==> config.mk <==
export PLATFORM = ihp-sg13g2
export DESIGN_NAME = uart_tx_flat
export DESIGN_NICKNAME = d
export VERILOG_FILES = /design/src/rtl/uart_tx_if.sv /design/src/rtl/uart_tx.sv /design/src/flat_wrapper.sv
export SDC_FILE = /design/constraint.sdc
export NUM_CORES = 1
export LEC_CHECK = 0
export BUFFER_PORTS_ARGS = -buffer_cell sg13g2_buf_2
export CORE_ASPECT_RATIO = 1.75
export CORE_MARGIN = 22
export CORE_UTILIZATION = 60
export CTS_BUF_LIST = sg13g2_buf_16
export CTS_CLUSTER_SIZE = 7
export DETAILED_ROUTE_END_ITERATION = 10
export GPL_TIMING_DRIVEN = 0
export HOLD_SLACK_MARGIN = 0.15
export PLACE_DENSITY = 0.95
export REMOVE_ABC_BUFFERS = 1
export SYNTH_ARGS = -nofsm -noshare
export SYNTH_HDL_FRONTEND = slang
export SYNTH_SLANG_ARGS = --single-unit
export TNS_END_PERCENT = 100
==> constraint.sdc <==
create_clock -name clk -period 2.1 [get_ports clk]
set_input_delay 0.21 -clock clk [delete_from_list [all_inputs] [get_ports clk]]
set_output_delay 0.21 -clock clk [all_outputs]
set_load 0.005 [all_outputs]
==> src/rtl/uart_tx_if.sv <==
`default_nettype none
// ============================================================================
// Module   : uart_tx_if
// Brief    : Handshake and serial-line bundle between a UART transmitter and
//            the logic that feeds it (tick strobe, request, payload, status).
// Revision : 1.0 - initial release
// ============================================================================
interface uart_tx_if #(
  parameter int NB_DATA = 32
);
  logic               i_tick;
  logic               i_tx_start;
  logic [NB_DATA-1:0] i_data;
  logic               o_tx;
  logic               o_busy;
  logic               o_txdone;

  // Feeder side: drives the strobe, request and payload; observes status.
  modport master (
    output i_tick, i_tx_start, i_data,
    input  o_tx, o_busy, o_txdone
  );

  // Transmitter side.
  modport slave (
    input  i_tick, i_tx_start, i_data,
    output o_tx, o_busy, o_txdone
  );
endinterface
`default_nettype wire

==> src/rtl/uart_tx.sv <==
`default_nettype none
// ============================================================================
// Module   : uart_tx
// Brief    : Oversampled UART transmitter. One start bit, NB_DATA data bits
//            sent MSB first, stop period of NB_STOP ticks. Serial line is
//            driven straight from a flop.
// Revision : 1.0 - initial release
// ============================================================================
module uart_tx #(
  parameter int NB_DATA       = 32,
  parameter int NB_STOP       = 16,
  parameter int NB_OVERSAMPLE = 16
) (
  input  logic      clk,
  input  logic      i_rst_n,
  uart_tx_if.slave  tx_if
);

  localparam int c_MAX_TICKS = (NB_OVERSAMPLE > NB_STOP) ? NB_OVERSAMPLE : NB_STOP;
  localparam int c_CNT_W     = (c_MAX_TICKS > 1) ? $clog2(c_MAX_TICKS) : 1;
  localparam int c_IDX_W     = (NB_DATA > 1) ? $clog2(NB_DATA) : 1;

  localparam logic [c_CNT_W-1:0] c_OS_LAST   = c_CNT_W'(NB_OVERSAMPLE - 1);
  localparam logic [c_CNT_W-1:0] c_STOP_LAST = c_CNT_W'(NB_STOP - 1);
  localparam logic [c_IDX_W-1:0] c_IDX_MSB   = c_IDX_W'(NB_DATA - 1);

  localparam logic [1:0] c_IDLE  = 2'd0;
  localparam logic [1:0] c_START = 2'd1;
  localparam logic [1:0] c_DATA  = 2'd2;
  localparam logic [1:0] c_STOP  = 2'd3;

  logic [1:0]         state_q, state_d;
  logic [c_CNT_W-1:0] cnt_q,   cnt_d;
  logic [c_IDX_W-1:0] idx_q,   idx_d;
  logic [NB_DATA-1:0] shreg_q, shreg_d;
  logic               tx_q,    tx_d;
  logic               done_q,  done_d;

  logic [c_IDX_W-1:0] w_idx_dec;

  // The payload is never shifted; bits are picked by index so the latched
  // word stays intact for the whole frame.
  assign w_idx_dec = idx_q - c_IDX_W'(1);

  // Next-state logic: counters only move on tick strobes, the line level is
  // precomputed so the flop updates exactly at each bit boundary.
  always_comb begin
    state_d = state_q;
    cnt_d   = cnt_q;
    idx_d   = idx_q;
    shreg_d = shreg_q;
    tx_d    = tx_q;
    done_d  = 1'b0;
    case (state_q)
      c_IDLE: begin
        tx_d = 1'b1;
        if (tx_if.i_tx_start) begin
          shreg_d = tx_if.i_data;
          cnt_d   = '0;
          state_d = c_START;
          tx_d    = 1'b0;
        end
      end
      c_START: begin
        if (tx_if.i_tick) begin
          if (cnt_q == c_OS_LAST) begin
            cnt_d   = '0;
            idx_d   = c_IDX_MSB;
            state_d = c_DATA;
            tx_d    = shreg_q[c_IDX_MSB];
          end else begin
            cnt_d = cnt_q + c_CNT_W'(1);
          end
        end
      end
      c_DATA: begin
        if (tx_if.i_tick) begin
          if (cnt_q == c_OS_LAST) begin
            cnt_d = '0;
            if (idx_q == '0) begin
              state_d = c_STOP;
              tx_d    = 1'b1;
            end else begin
              idx_d = w_idx_dec;
              tx_d  = shreg_q[w_idx_dec];
            end
          end else begin
            cnt_d = cnt_q + c_CNT_W'(1);
          end
        end
      end
      default: begin
        // Stop period: line already high, just count it out.
        if (tx_if.i_tick) begin
          if (cnt_q == c_STOP_LAST) begin
            cnt_d   = '0;
            state_d = c_IDLE;
            done_d  = 1'b1;
          end else begin
            cnt_d = cnt_q + c_CNT_W'(1);
          end
        end
      end
    endcase
  end

  // State registers with asynchronous abort: line returns high immediately.
  always_ff @(posedge clk or negedge i_rst_n) begin
    if (!i_rst_n) begin
      state_q <= c_IDLE;
      cnt_q   <= '0;
      idx_q   <= '0;
      shreg_q <= '0;
      tx_q    <= 1'b1;
      done_q  <= 1'b0;
    end else begin
      state_q <= state_d;
      cnt_q   <= cnt_d;
      idx_q   <= idx_d;
      shreg_q <= shreg_d;
      tx_q    <= tx_d;
      done_q  <= done_d;
    end
  end

  assign tx_if.o_tx     = tx_q;
  assign tx_if.o_busy   = (state_q != c_IDLE);
  assign tx_if.o_txdone = done_q;

endmodule
`default_nettype wire
==> src/flat_wrapper.sv <==
// flat-port wrapper written by rule: the top's interface ports become plain ports
module uart_tx_flat 
#(
  parameter int NB_DATA       = 32,
  parameter int NB_STOP       = 16,
  parameter int NB_OVERSAMPLE = 16
)
  (clk, i_rst_n, tx_if_i_tick, tx_if_i_tx_start, tx_if_i_data, tx_if_o_tx, tx_if_o_busy, tx_if_o_txdone);
  uart_tx_if #(.NB_DATA(NB_DATA)) tx_if_i ();
  input  logic clk;
  input  logic i_rst_n;
  input wire logic [$bits(tx_if_i.i_tick)-1:0] tx_if_i_tick;
  input wire logic [$bits(tx_if_i.i_tx_start)-1:0] tx_if_i_tx_start;
  input wire logic [$bits(tx_if_i.i_data)-1:0] tx_if_i_data;
  output wire logic [$bits(tx_if_i.o_tx)-1:0] tx_if_o_tx;
  output wire logic [$bits(tx_if_i.o_busy)-1:0] tx_if_o_busy;
  output wire logic [$bits(tx_if_i.o_txdone)-1:0] tx_if_o_txdone;
  assign tx_if_i.i_tick = tx_if_i_tick;
  assign tx_if_i.i_tx_start = tx_if_i_tx_start;
  assign tx_if_i.i_data = tx_if_i_data;
  assign tx_if_o_tx = tx_if_i.o_tx;
  assign tx_if_o_busy = tx_if_i.o_busy;
  assign tx_if_o_txdone = tx_if_i.o_txdone;
  uart_tx #(.NB_DATA(NB_DATA), .NB_STOP(NB_STOP), .NB_OVERSAMPLE(NB_OVERSAMPLE)) u_core (.clk(clk), .i_rst_n(i_rst_n), .tx_if(tx_if_i));
endmodule
==> results.sh, run 1 <==
export IMPL_chipWidth_um=106.6
export IMPL_synthesis_area_sq_um=4121
export IMPL_post_cts_setup_buffer_count=0
export IMPL_final_max_slew_violation_count=0
export IMPL_drtAntennaViolNets=0
export IMPL_clock_latency_ps=160
export IMPL_critical_path_max_fanout=8
export IMPL_htree_num_levels=3
export IMPL_setup_worst_path_end="u_core.tx_if.o_tx$_DFFE_PN1P_"
export IMPL_well_tap_count=0
export IMPL_run_status="completed"
export IMPL_drc=0
export IMPL_worst_hold_class="input port to flip-flop"
export IMPL_synth_main_ff_cell="sg13g2_dfrbpq_1"
export IMPL_timing_rr_end="u_core.tx_if.o_tx$_DFFE_PN1P_"
export IMPL_max_vdd_ir_drop_mv=7.691
export IMPL_final_period_minus_worst_setup_slack_ps=1497
export IMPL_skew_ps=2.642
export IMPL_avgRoutedWirePerCell_um=31.27
export IMPL_kind_of_start_point_of_the_critical_path="flip-flop"
export IMPL_dpl_hpwl_um=6046
export IMPL_routed_wl_um=8130
export IMPL_antenna_diode_count=0
export IMPL_tightest_slew_ps=368.8
export IMPL_finish_net_count=295
export IMPL_final_hold_violation_count=0
export IMPL_gp_routability_congestion=0.5171
export IMPL_setup_reg_to_reg_worst_slack_ps=600
export IMPL_antenna_violations_before_repair=0
export IMPL_synth_area_per_cell_sq_um=20.92
export IMPL_synth_warnings=1
export IMPL_cts_root_buffer_cell="sg13g2_buf_16"
export IMPL_placementRows=28
export IMPL_hold_path_startpoint="tx_if_i_data[2]"
export IMPL_grt_start_max_net_pins=9
export IMPL_crit_path_end_kind="flip-flop"
export IMPL_initialDrtViolationCount=127
export IMPL_syn_inst=197
export IMPL_post_drt_via_cell_ratio=7.000
export IMPL_setup_tns_ps=0
export IMPL_grt_setup_unrepaired="false"
export IMPL_pin_count=39
export IMPL_grt_first_pass_wirelength_um=12430
export IMPL_synth_lib_cells_used_distinct=28
export IMPL_final_layout_size_suffix_gt1_share_pct=18.85
export IMPL_fp_coreArea_sq_um=6604
export IMPL_design_power_total_mw=3.534
export IMPL_start_util_pct=62.39
export IMPL_maxClockFrequency_mhz=667.9
export IMPL_timing_critical_path_arrival_ps=1540
export IMPL_dp_slack_ps=665.6
export IMPL_aggregate_global_route_resource_usage_pct=7.383
export IMPL_timing_reg2reg_worst_path_depth=8
export IMPL_detailedRoute_firstPassIterationCount=4
export IMPL_setup_violations_final=0
export IMPL_crit_required_ps=2140
export IMPL_cts_inserted_buffers=9
export IMPL_max_cap_viol_count=0
export IMPL_cp_startpoint="u_core.idx_q[1]$_DFFE_PN0P_"
export IMPL_timing_max_slew_rel_slack_pct=85.29
export IMPL_clk_transition_reported_paths_ps=20
export IMPL_pwr_density_cell_nw_per_um2=719.3
export IMPL_tritoncts_num_sinks=45
export IMPL_synth_seq_cells=45
export IMPL_rr_startpoint="u_core.idx_q[1]$_DFFE_PN0P_"
export IMPL_postLayoutSetupSlackWorst_ps=602.8
export IMPL_number_of_max_fanout_violations_in_the_final_report=0
export IMPL_die_height_um=153.6
export IMPL_floorplan_die_area_sq_um=16380
export IMPL_tritoncts="done"
export IMPL_layout_area_overhead_pct=19.24
export IMPL_fin_crit_sh_pct=71.29
export IMPL_via_count=1820
export IMPL_cts_hold_fix_buffers=0
export IMPL_post_cts_resized_instances=0
export IMPL_grt_pass1_vias=1706
export IMPL_port_buffers=38
export IMPL_ys_seq_area_share_pct=53.50
export IMPL_p_leak_nw=145.2
export IMPL_worst_setup_path_type="flip-flop to flip-flop"
export IMPL_globalRouteOverflowTotal=0
export IMPL_clk_buf_depth=2
-- sequential cells by signal, summed over array words and instances (netlist names) --
signal,cells
u_core.state_q,2
u_core.cnt_q,4
u_core.tx_if.o_tx,1
u_core.shreg_q,32
u_core.idx_q,5
u_core.tx_if.o_txdone,1
-- cells in the mapped netlist, drive strengths merged (3+ instances only) --
| cell | instances | area share [%] |
|---|---|---|
| nor2 | 10 | 1.8 |
| nand4 | 3 | 0.79 |
| dfrbpq | 45 | 54 |
| nand3b | 6 | 1.8 |
| nand2 | 10 | 1.8 |
| a21o | 4 | 1.2 |
| o21ai | 7 | 1.5 |
| xnor2 | 4 | 1.4 |
| mux4 | 4 | 3.7 |
| a21oi | 9 | 2.1 |
| nand3 | 4 | 0.88 |
| nor3 | 4 | 0.88 |
| nand2b | 9 | 2.0 |
| and2 | 7 | 1.5 |
| a22oi | 4 | 1.1 |
| mux2 | 36 | 16 |
| inv | 10 | 1.3 |
| buf | 11 | 3.7 |
-- worst min-delay path by stage --
stage	to	slack, ps	cells after the start
2_1_floorplan	u_core.cnt_q[0]$_DFFE_PN0P_	280	1
3_3_place_gp	u_core.cnt_q[0]$_DFFE_PN0P_	290	1
3_5_place_dp	u_core.tx_if.o_txdone$_DFF_PN0_	310	2
4_1_cts	u_core.shreg_q[25]$_DFFE_PN0P_	230	2
5_1_grt	u_core.shreg_q[3]$_DFFE_PN0P_	230	2
6_report	u_core.shreg_q[2]$_DFFE_PN0P_	240	2
-- kinds of logic (layout without fill, tap and decap cells) --
kind of cell              after synthesis  after routing  synth area share, %
xor gates and xnor gates                5              5                1.761
muxes                                  40             40                19.55
AOI/OAI and AO/OA                      26             26                6.646
DFF                                    45             45                53.50
and+or+nand+nor                        60             60                13.56
buffers and inverters                  21             84                4.976
-- metal layers --
| metal | global-route usage [%] | vias up | part of all wire (%) | routed length [um] |
|---|---|---|---|---|
| Metal1 | - | 863 | - | - |
| Metal2 | 21.84 | 833 | 52 | 4250 |
| Metal3 | 8.824 | 124 | 35 | 2876 |
| Metal4 | 0.4735 | 0 | 12 | 1003 |
| Metal5 | 0 | - | 0 | 0 |
-- power by group --
part	total, mW	switching (mW)	internal, mW
clock	0.884	0.258	0.626
combinational	0.816	0.362	0.454
sequential	1.83	0.153	1.68
total	3.53	0.773	2.76
-- stage by stage --
| stage | util, % | cell area [sq um] | hold WS (ps) | std cells |
|---|---|---|---|---|
| 6_report | 74.40 | 4913 | 242.9 | 260 |
| 5_1_grt | 74.40 | 4913 | 227.7 | 260 |
| 4_1_cts | 74.40 | 4913 | 226.1 | 260 |
| 3_5_place_dp | 67.97 | 4489 | 307.8 | 248 |
| 3_3_place_gp | 65.33 | 4315 | 292.9 | 224 |
| 2_1_floorplan | - | 3970 | 281.4 | 186 |
-- critical path: stages, from the launching register on --
cell,delay [ps]
sg13g2_dfrbpq_1,170
sg13g2_buf_1,130
sg13g2_buf_1,250
sg13g2_mux4_1,290
sg13g2_nor2b_1,70
sg13g2_a221oi_1,50
sg13g2_or4_1,220
sg13g2_o21ai_1,60
sg13g2_a21o_1,140
-- layout by cell type (no fill, tap or decap) --
cell type        count
sg13g2_mux2_1       36
sg13g2_nor4_2        1
sg13g2_a21oi_2       1
sg13g2_or4_1         1
sg13g2_o21ai_1       7
sg13g2_or2_1         2
sg13g2_nor2b_1       2
sg13g2_nand4_1       3
sg13g2_a22oi_1       4
sg13g2_mux4_1        4
sg13g2_nand2b_1      9
sg13g2_buf_1        24
sg13g2_nand3b_1      6
sg13g2_nor2_1       10
sg13g2_inv_1        13
sg13g2_xor2_1        1
sg13g2_a21oi_1       8
sg13g2_and2_1        7
sg13g2_and4_1        1
sg13g2_xnor2_1       4
sg13g2_a221oi_1      2
sg13g2_nand3_1       4
sg13g2_nor3_1        4
sg13g2_buf_16        9
sg13g2_nand2_1      10
sg13g2_buf_2        38
sg13g2_a21o_1        4
sg13g2_dfrbpq_1     45
-- layout make-up --
type	count	area, sq um
inverter	10	54.43
clock inverter	3	16.33
multi-input combinational	131	1711
timing repair buffer	62	518.9
sequential	45	2205
clock buffer	9	408.2
fill	268	1691
Note: power is estimated with default switching activity, not from simulation.
==> inputs of run 2 (changes only) <==
--- a/config.mk
+++ b/config.mk
@@ -8,13 +8,13 @@
 export BUFFER_PORTS_ARGS = -buffer_cell sg13g2_buf_2
 export CORE_ASPECT_RATIO = 1.75
 export CORE_MARGIN = 22
-export CORE_UTILIZATION = 60
+export CORE_UTILIZATION = 56
 export CTS_BUF_LIST = sg13g2_buf_16
 export CTS_CLUSTER_SIZE = 7
 export DETAILED_ROUTE_END_ITERATION = 10
 export GPL_TIMING_DRIVEN = 0
 export HOLD_SLACK_MARGIN = 0.15
-export PLACE_DENSITY = 0.95
+export PLACE_DENSITY = 0.9
 export REMOVE_ABC_BUFFERS = 1
 export SYNTH_ARGS = -nofsm -noshare
 export SYNTH_HDL_FRONTEND = slang
==> constraint.sdc (replaced) <==
create_clock -name clk -period 1.45 [get_ports clk]
set_input_delay 0.145 -clock clk [delete_from_list [all_inputs] [get_ports clk]]
set_output_delay 0.145 -clock clk [all_outputs]
set_load 0.005 [all_outputs]
==> results.sh, run 2 (synthesized netlist as in run 1, its figures left out) <==
export IMPL_run_status="completed"
export IMPL_number_of_max_fanout_violations_in_the_final_report=0
export IMPL_timing_critical_path_arrival_ps=1430
export IMPL_setup_reg_to_reg_worst_slack_ps=60
export IMPL_chipWidth_um=108.8
export IMPL_clk_buf_depth=2
export IMPL_mostFrequentLayoutCell="sg13g2_dfrbpq_1"
export IMPL_well_tap_count=0
export IMPL_grt_setup_unrepaired="false"
export IMPL_grt_pass1_vias=1679
export IMPL_skew_ps=2.195
export IMPL_final_layout_size_suffix_gt1_share_pct=20.31
export IMPL_fp_coreArea_sq_um=7051
export IMPL_die_height_um=157.5
export IMPL_post_cts_setup_buffer_count=0
export IMPL_fin_crit_sh_pct=95.54
export IMPL_post_drt_via_cell_ratio=6.360
export IMPL_grt_start_max_net_pins=9
export IMPL_worst_hold_class="input port to flip-flop"
export IMPL_maxClockFrequency_mhz=721.8
export IMPL_start_util_pct=58.44
export IMPL_p_leak_nw=172.0
export IMPL_drtAntennaViolNets=0
export IMPL_tritoncts="done"
export IMPL_power_net_switching_mw=1.077
export IMPL_aggregate_global_route_resource_usage_pct=6.511
export IMPL_final_period_minus_worst_setup_slack_ps=1385
export IMPL_registers_top_by_ff_count="u_core.shreg_q"
export IMPL_clk_transition_reported_paths_ps=20
export IMPL_via_count=1660
export IMPL_clockPowerShare_pct=25.2
export IMPL_worst_hold_slack_ps=175.3
export IMPL_gp_routability_congestion=0.5008
export IMPL_detailedRoute_firstPassIterationCount=4
export IMPL_clock_latency_ps=160
export IMPL_worst_path_largest_cell_delay_ps=250
export IMPL_postLayoutCoreUtil_pct=69.89
export IMPL_routed_wl_um=7576
export IMPL_sequential_cell_fraction_of_total_power_pct=52.2
export IMPL_combined_area_of_the_multi_input_logic_cells_sq_um=1711
export IMPL_port_buffers=38
export IMPL_drc=0
export IMPL_grt_first_pass_wirelength_um=11660
export IMPL_largest_register_ff_count=32
export IMPL_antenna_diode_count=0
export IMPL_antenna_violations_before_repair=0
export IMPL_count_of_fill_cells_added_during_filler_insertion=311
export IMPL_max_vdd_ir_drop_mv=6.733
export IMPL_cp_startpoint="u_core.idx_q[1]$_DFFE_PN0P_"
export IMPL_max_cap_viol_count=0
export IMPL_layout_area_overhead_pct=19.59
export IMPL_critical_path_max_fanout=8
export IMPL_p_sw_share_pct=21.20
export IMPL_cts_root_buffer_cell="sg13g2_buf_16"
export IMPL_largest_registers="u_core.shreg_q: 32 flops, u_core.idx_q: 5 flops, u_core.cnt_q: 4 flops"
export IMPL_rr_startpoint="u_core.idx_q[1]$_DFFE_PN0P_"
export IMPL_cp_slowest_cell="sg13g2_mux4_1"
export IMPL_initialDrtViolationCount=106
export IMPL_hold_path_startpoint="tx_if_i_data[14]"
export IMPL_worst_setup_path_type="flip-flop to flip-flop"
export IMPL_htree_num_levels=3
export IMPL_most_common_layout_cells="45 x sg13g2_dfrbpq_1, 42 x sg13g2_buf_2, 36 x sg13g2_mux2_1"
export IMPL_crit_path_end_kind="flip-flop"
export IMPL_tightest_slew_ps=362.8
export IMPL_final_max_slew_violation_count=0
export IMPL_pin_count=39
export IMPL_final_hold_violation_count=0
export IMPL_crit_required_ps=1490
export IMPL_dpl_hpwl_um=5808
export IMPL_floorplan_die_area_sq_um=17140
export IMPL_setup_tns_ps=0
export IMPL_kind_of_start_point_of_the_critical_path="flip-flop"
export IMPL_final_seq_area_sq_um=2205
export IMPL_tritoncts_num_sinks=45
export IMPL_timing_max_slew_rel_slack_pct=85.53
export IMPL_placementRows=29
export IMPL_globalRouteOverflowTotal=0
export IMPL_avgRoutedWirePerCell_um=29.03
export IMPL_cts_inserted_buffers=9
export IMPL_internal_power_mw=4.003
export IMPL_finish_net_count=296
export IMPL_power_frac_comb_pct=22.6
export IMPL_pwr_density_cell_nw_per_um2=1031
export IMPL_setup_violations_final=0
export IMPL_series_of_cell_instances_along_the_critical_path="buf_1 > buf_2 > mux4_1 > nor2b_1 > a221oi_1 > or4_1 > o21ai_1 > a21o_1"
[run 2: area by class of cell]
| cell class | count | area share, % |
|---|---|---|
| clock buffers | 9 | 8.284 |
| flip-flops and latches | 45 | 44.73 |
| repair buffers | 63 | 10.82 |
| inverters | 10 | 1.105 |
| multi-input cells | 131 | 34.72 |
| clock inverters | 3 | 0.3314 |
[run 2: metal layers]
layer / up-vias / global-route usage, % / routed length [um]
Metal5: - / 0 / 0
Metal4: 0 / 0.2044 / 328
Metal3: 61 / 7.668 / 2583
Metal2: 736 / 20.20 / 4664
Metal1: 863 / - / -
[run 2: critical path: cells and delay by family, from the launching register on]
family | cells | cell delay (ps)
buffers and inverters | 2 | 330
and+or+nand+nor | 2 | 300
muxes | 1 | 250
AOI/OAI and AO/OA | 3 | 220
DFF | 1 | 160
[run 2: path summary, 6_finish.rpt]
| path | end | cells after the start |
|---|---|---|
| max | u_core.tx_if.o_tx$_DFFE_PN1P_ | 8 |
| min in group asynchronous | u_core.shreg_q[31]$_DFFE_PN0P_ | 2 |
| max reg2reg | u_core.tx_if.o_tx$_DFFE_PN1P_ | 8 |
| min reg2reg | u_core.tx_if.o_txdone$_DFF_PN0_ | 2 |
| min | u_core.shreg_q[14]$_DFFE_PN0P_ | 2 |
| max in group asynchronous | u_core.shreg_q[29]$_DFFE_PN0P_ | 3 |
[run 2: stage by stage]
step / cells / worst slack (ps) / cell area (sq um) / power, mW
2_1_floorplan: 186 / -75.01 / 3970 / 3.445
3_3_place_gp: 224 / -441.9 / 4315 / 3.670
3_5_place_dp: 249 / 12.18 / 4496 / 3.783
4_1_cts: 261 / 2.148 / 4922 / 5.093
5_1_grt: 261 / 6.397 / 4928 / 5.289
6_report: 261 / 64.66 / 4928 / 5.080
[run 2: power by group through the flow]
stage / Clock, mW / Sequential [mW] / Combinational (mW)
2_1_floorplan: 0 / 2.67 / 0.780
3_3_place_gp: 0 / 2.75 / 0.915
3_5_place_dp: 0 / 2.66 / 1.12
4_1_cts: 1.29 / 2.66 / 1.14
5_1_grt: 1.34 / 2.70 / 1.24
6_report: 1.28 / 2.65 / 1.15
[run 2: timing repair]
| item | 4_1_cts | 5_1_grt |
|---|---|---|
| hold buffers | 0 | 0 |
| pin swaps | 0 | 1 |
| endpoints found under the setup margin | 1 | 19 |
| resized for setup | 1 | 3 |
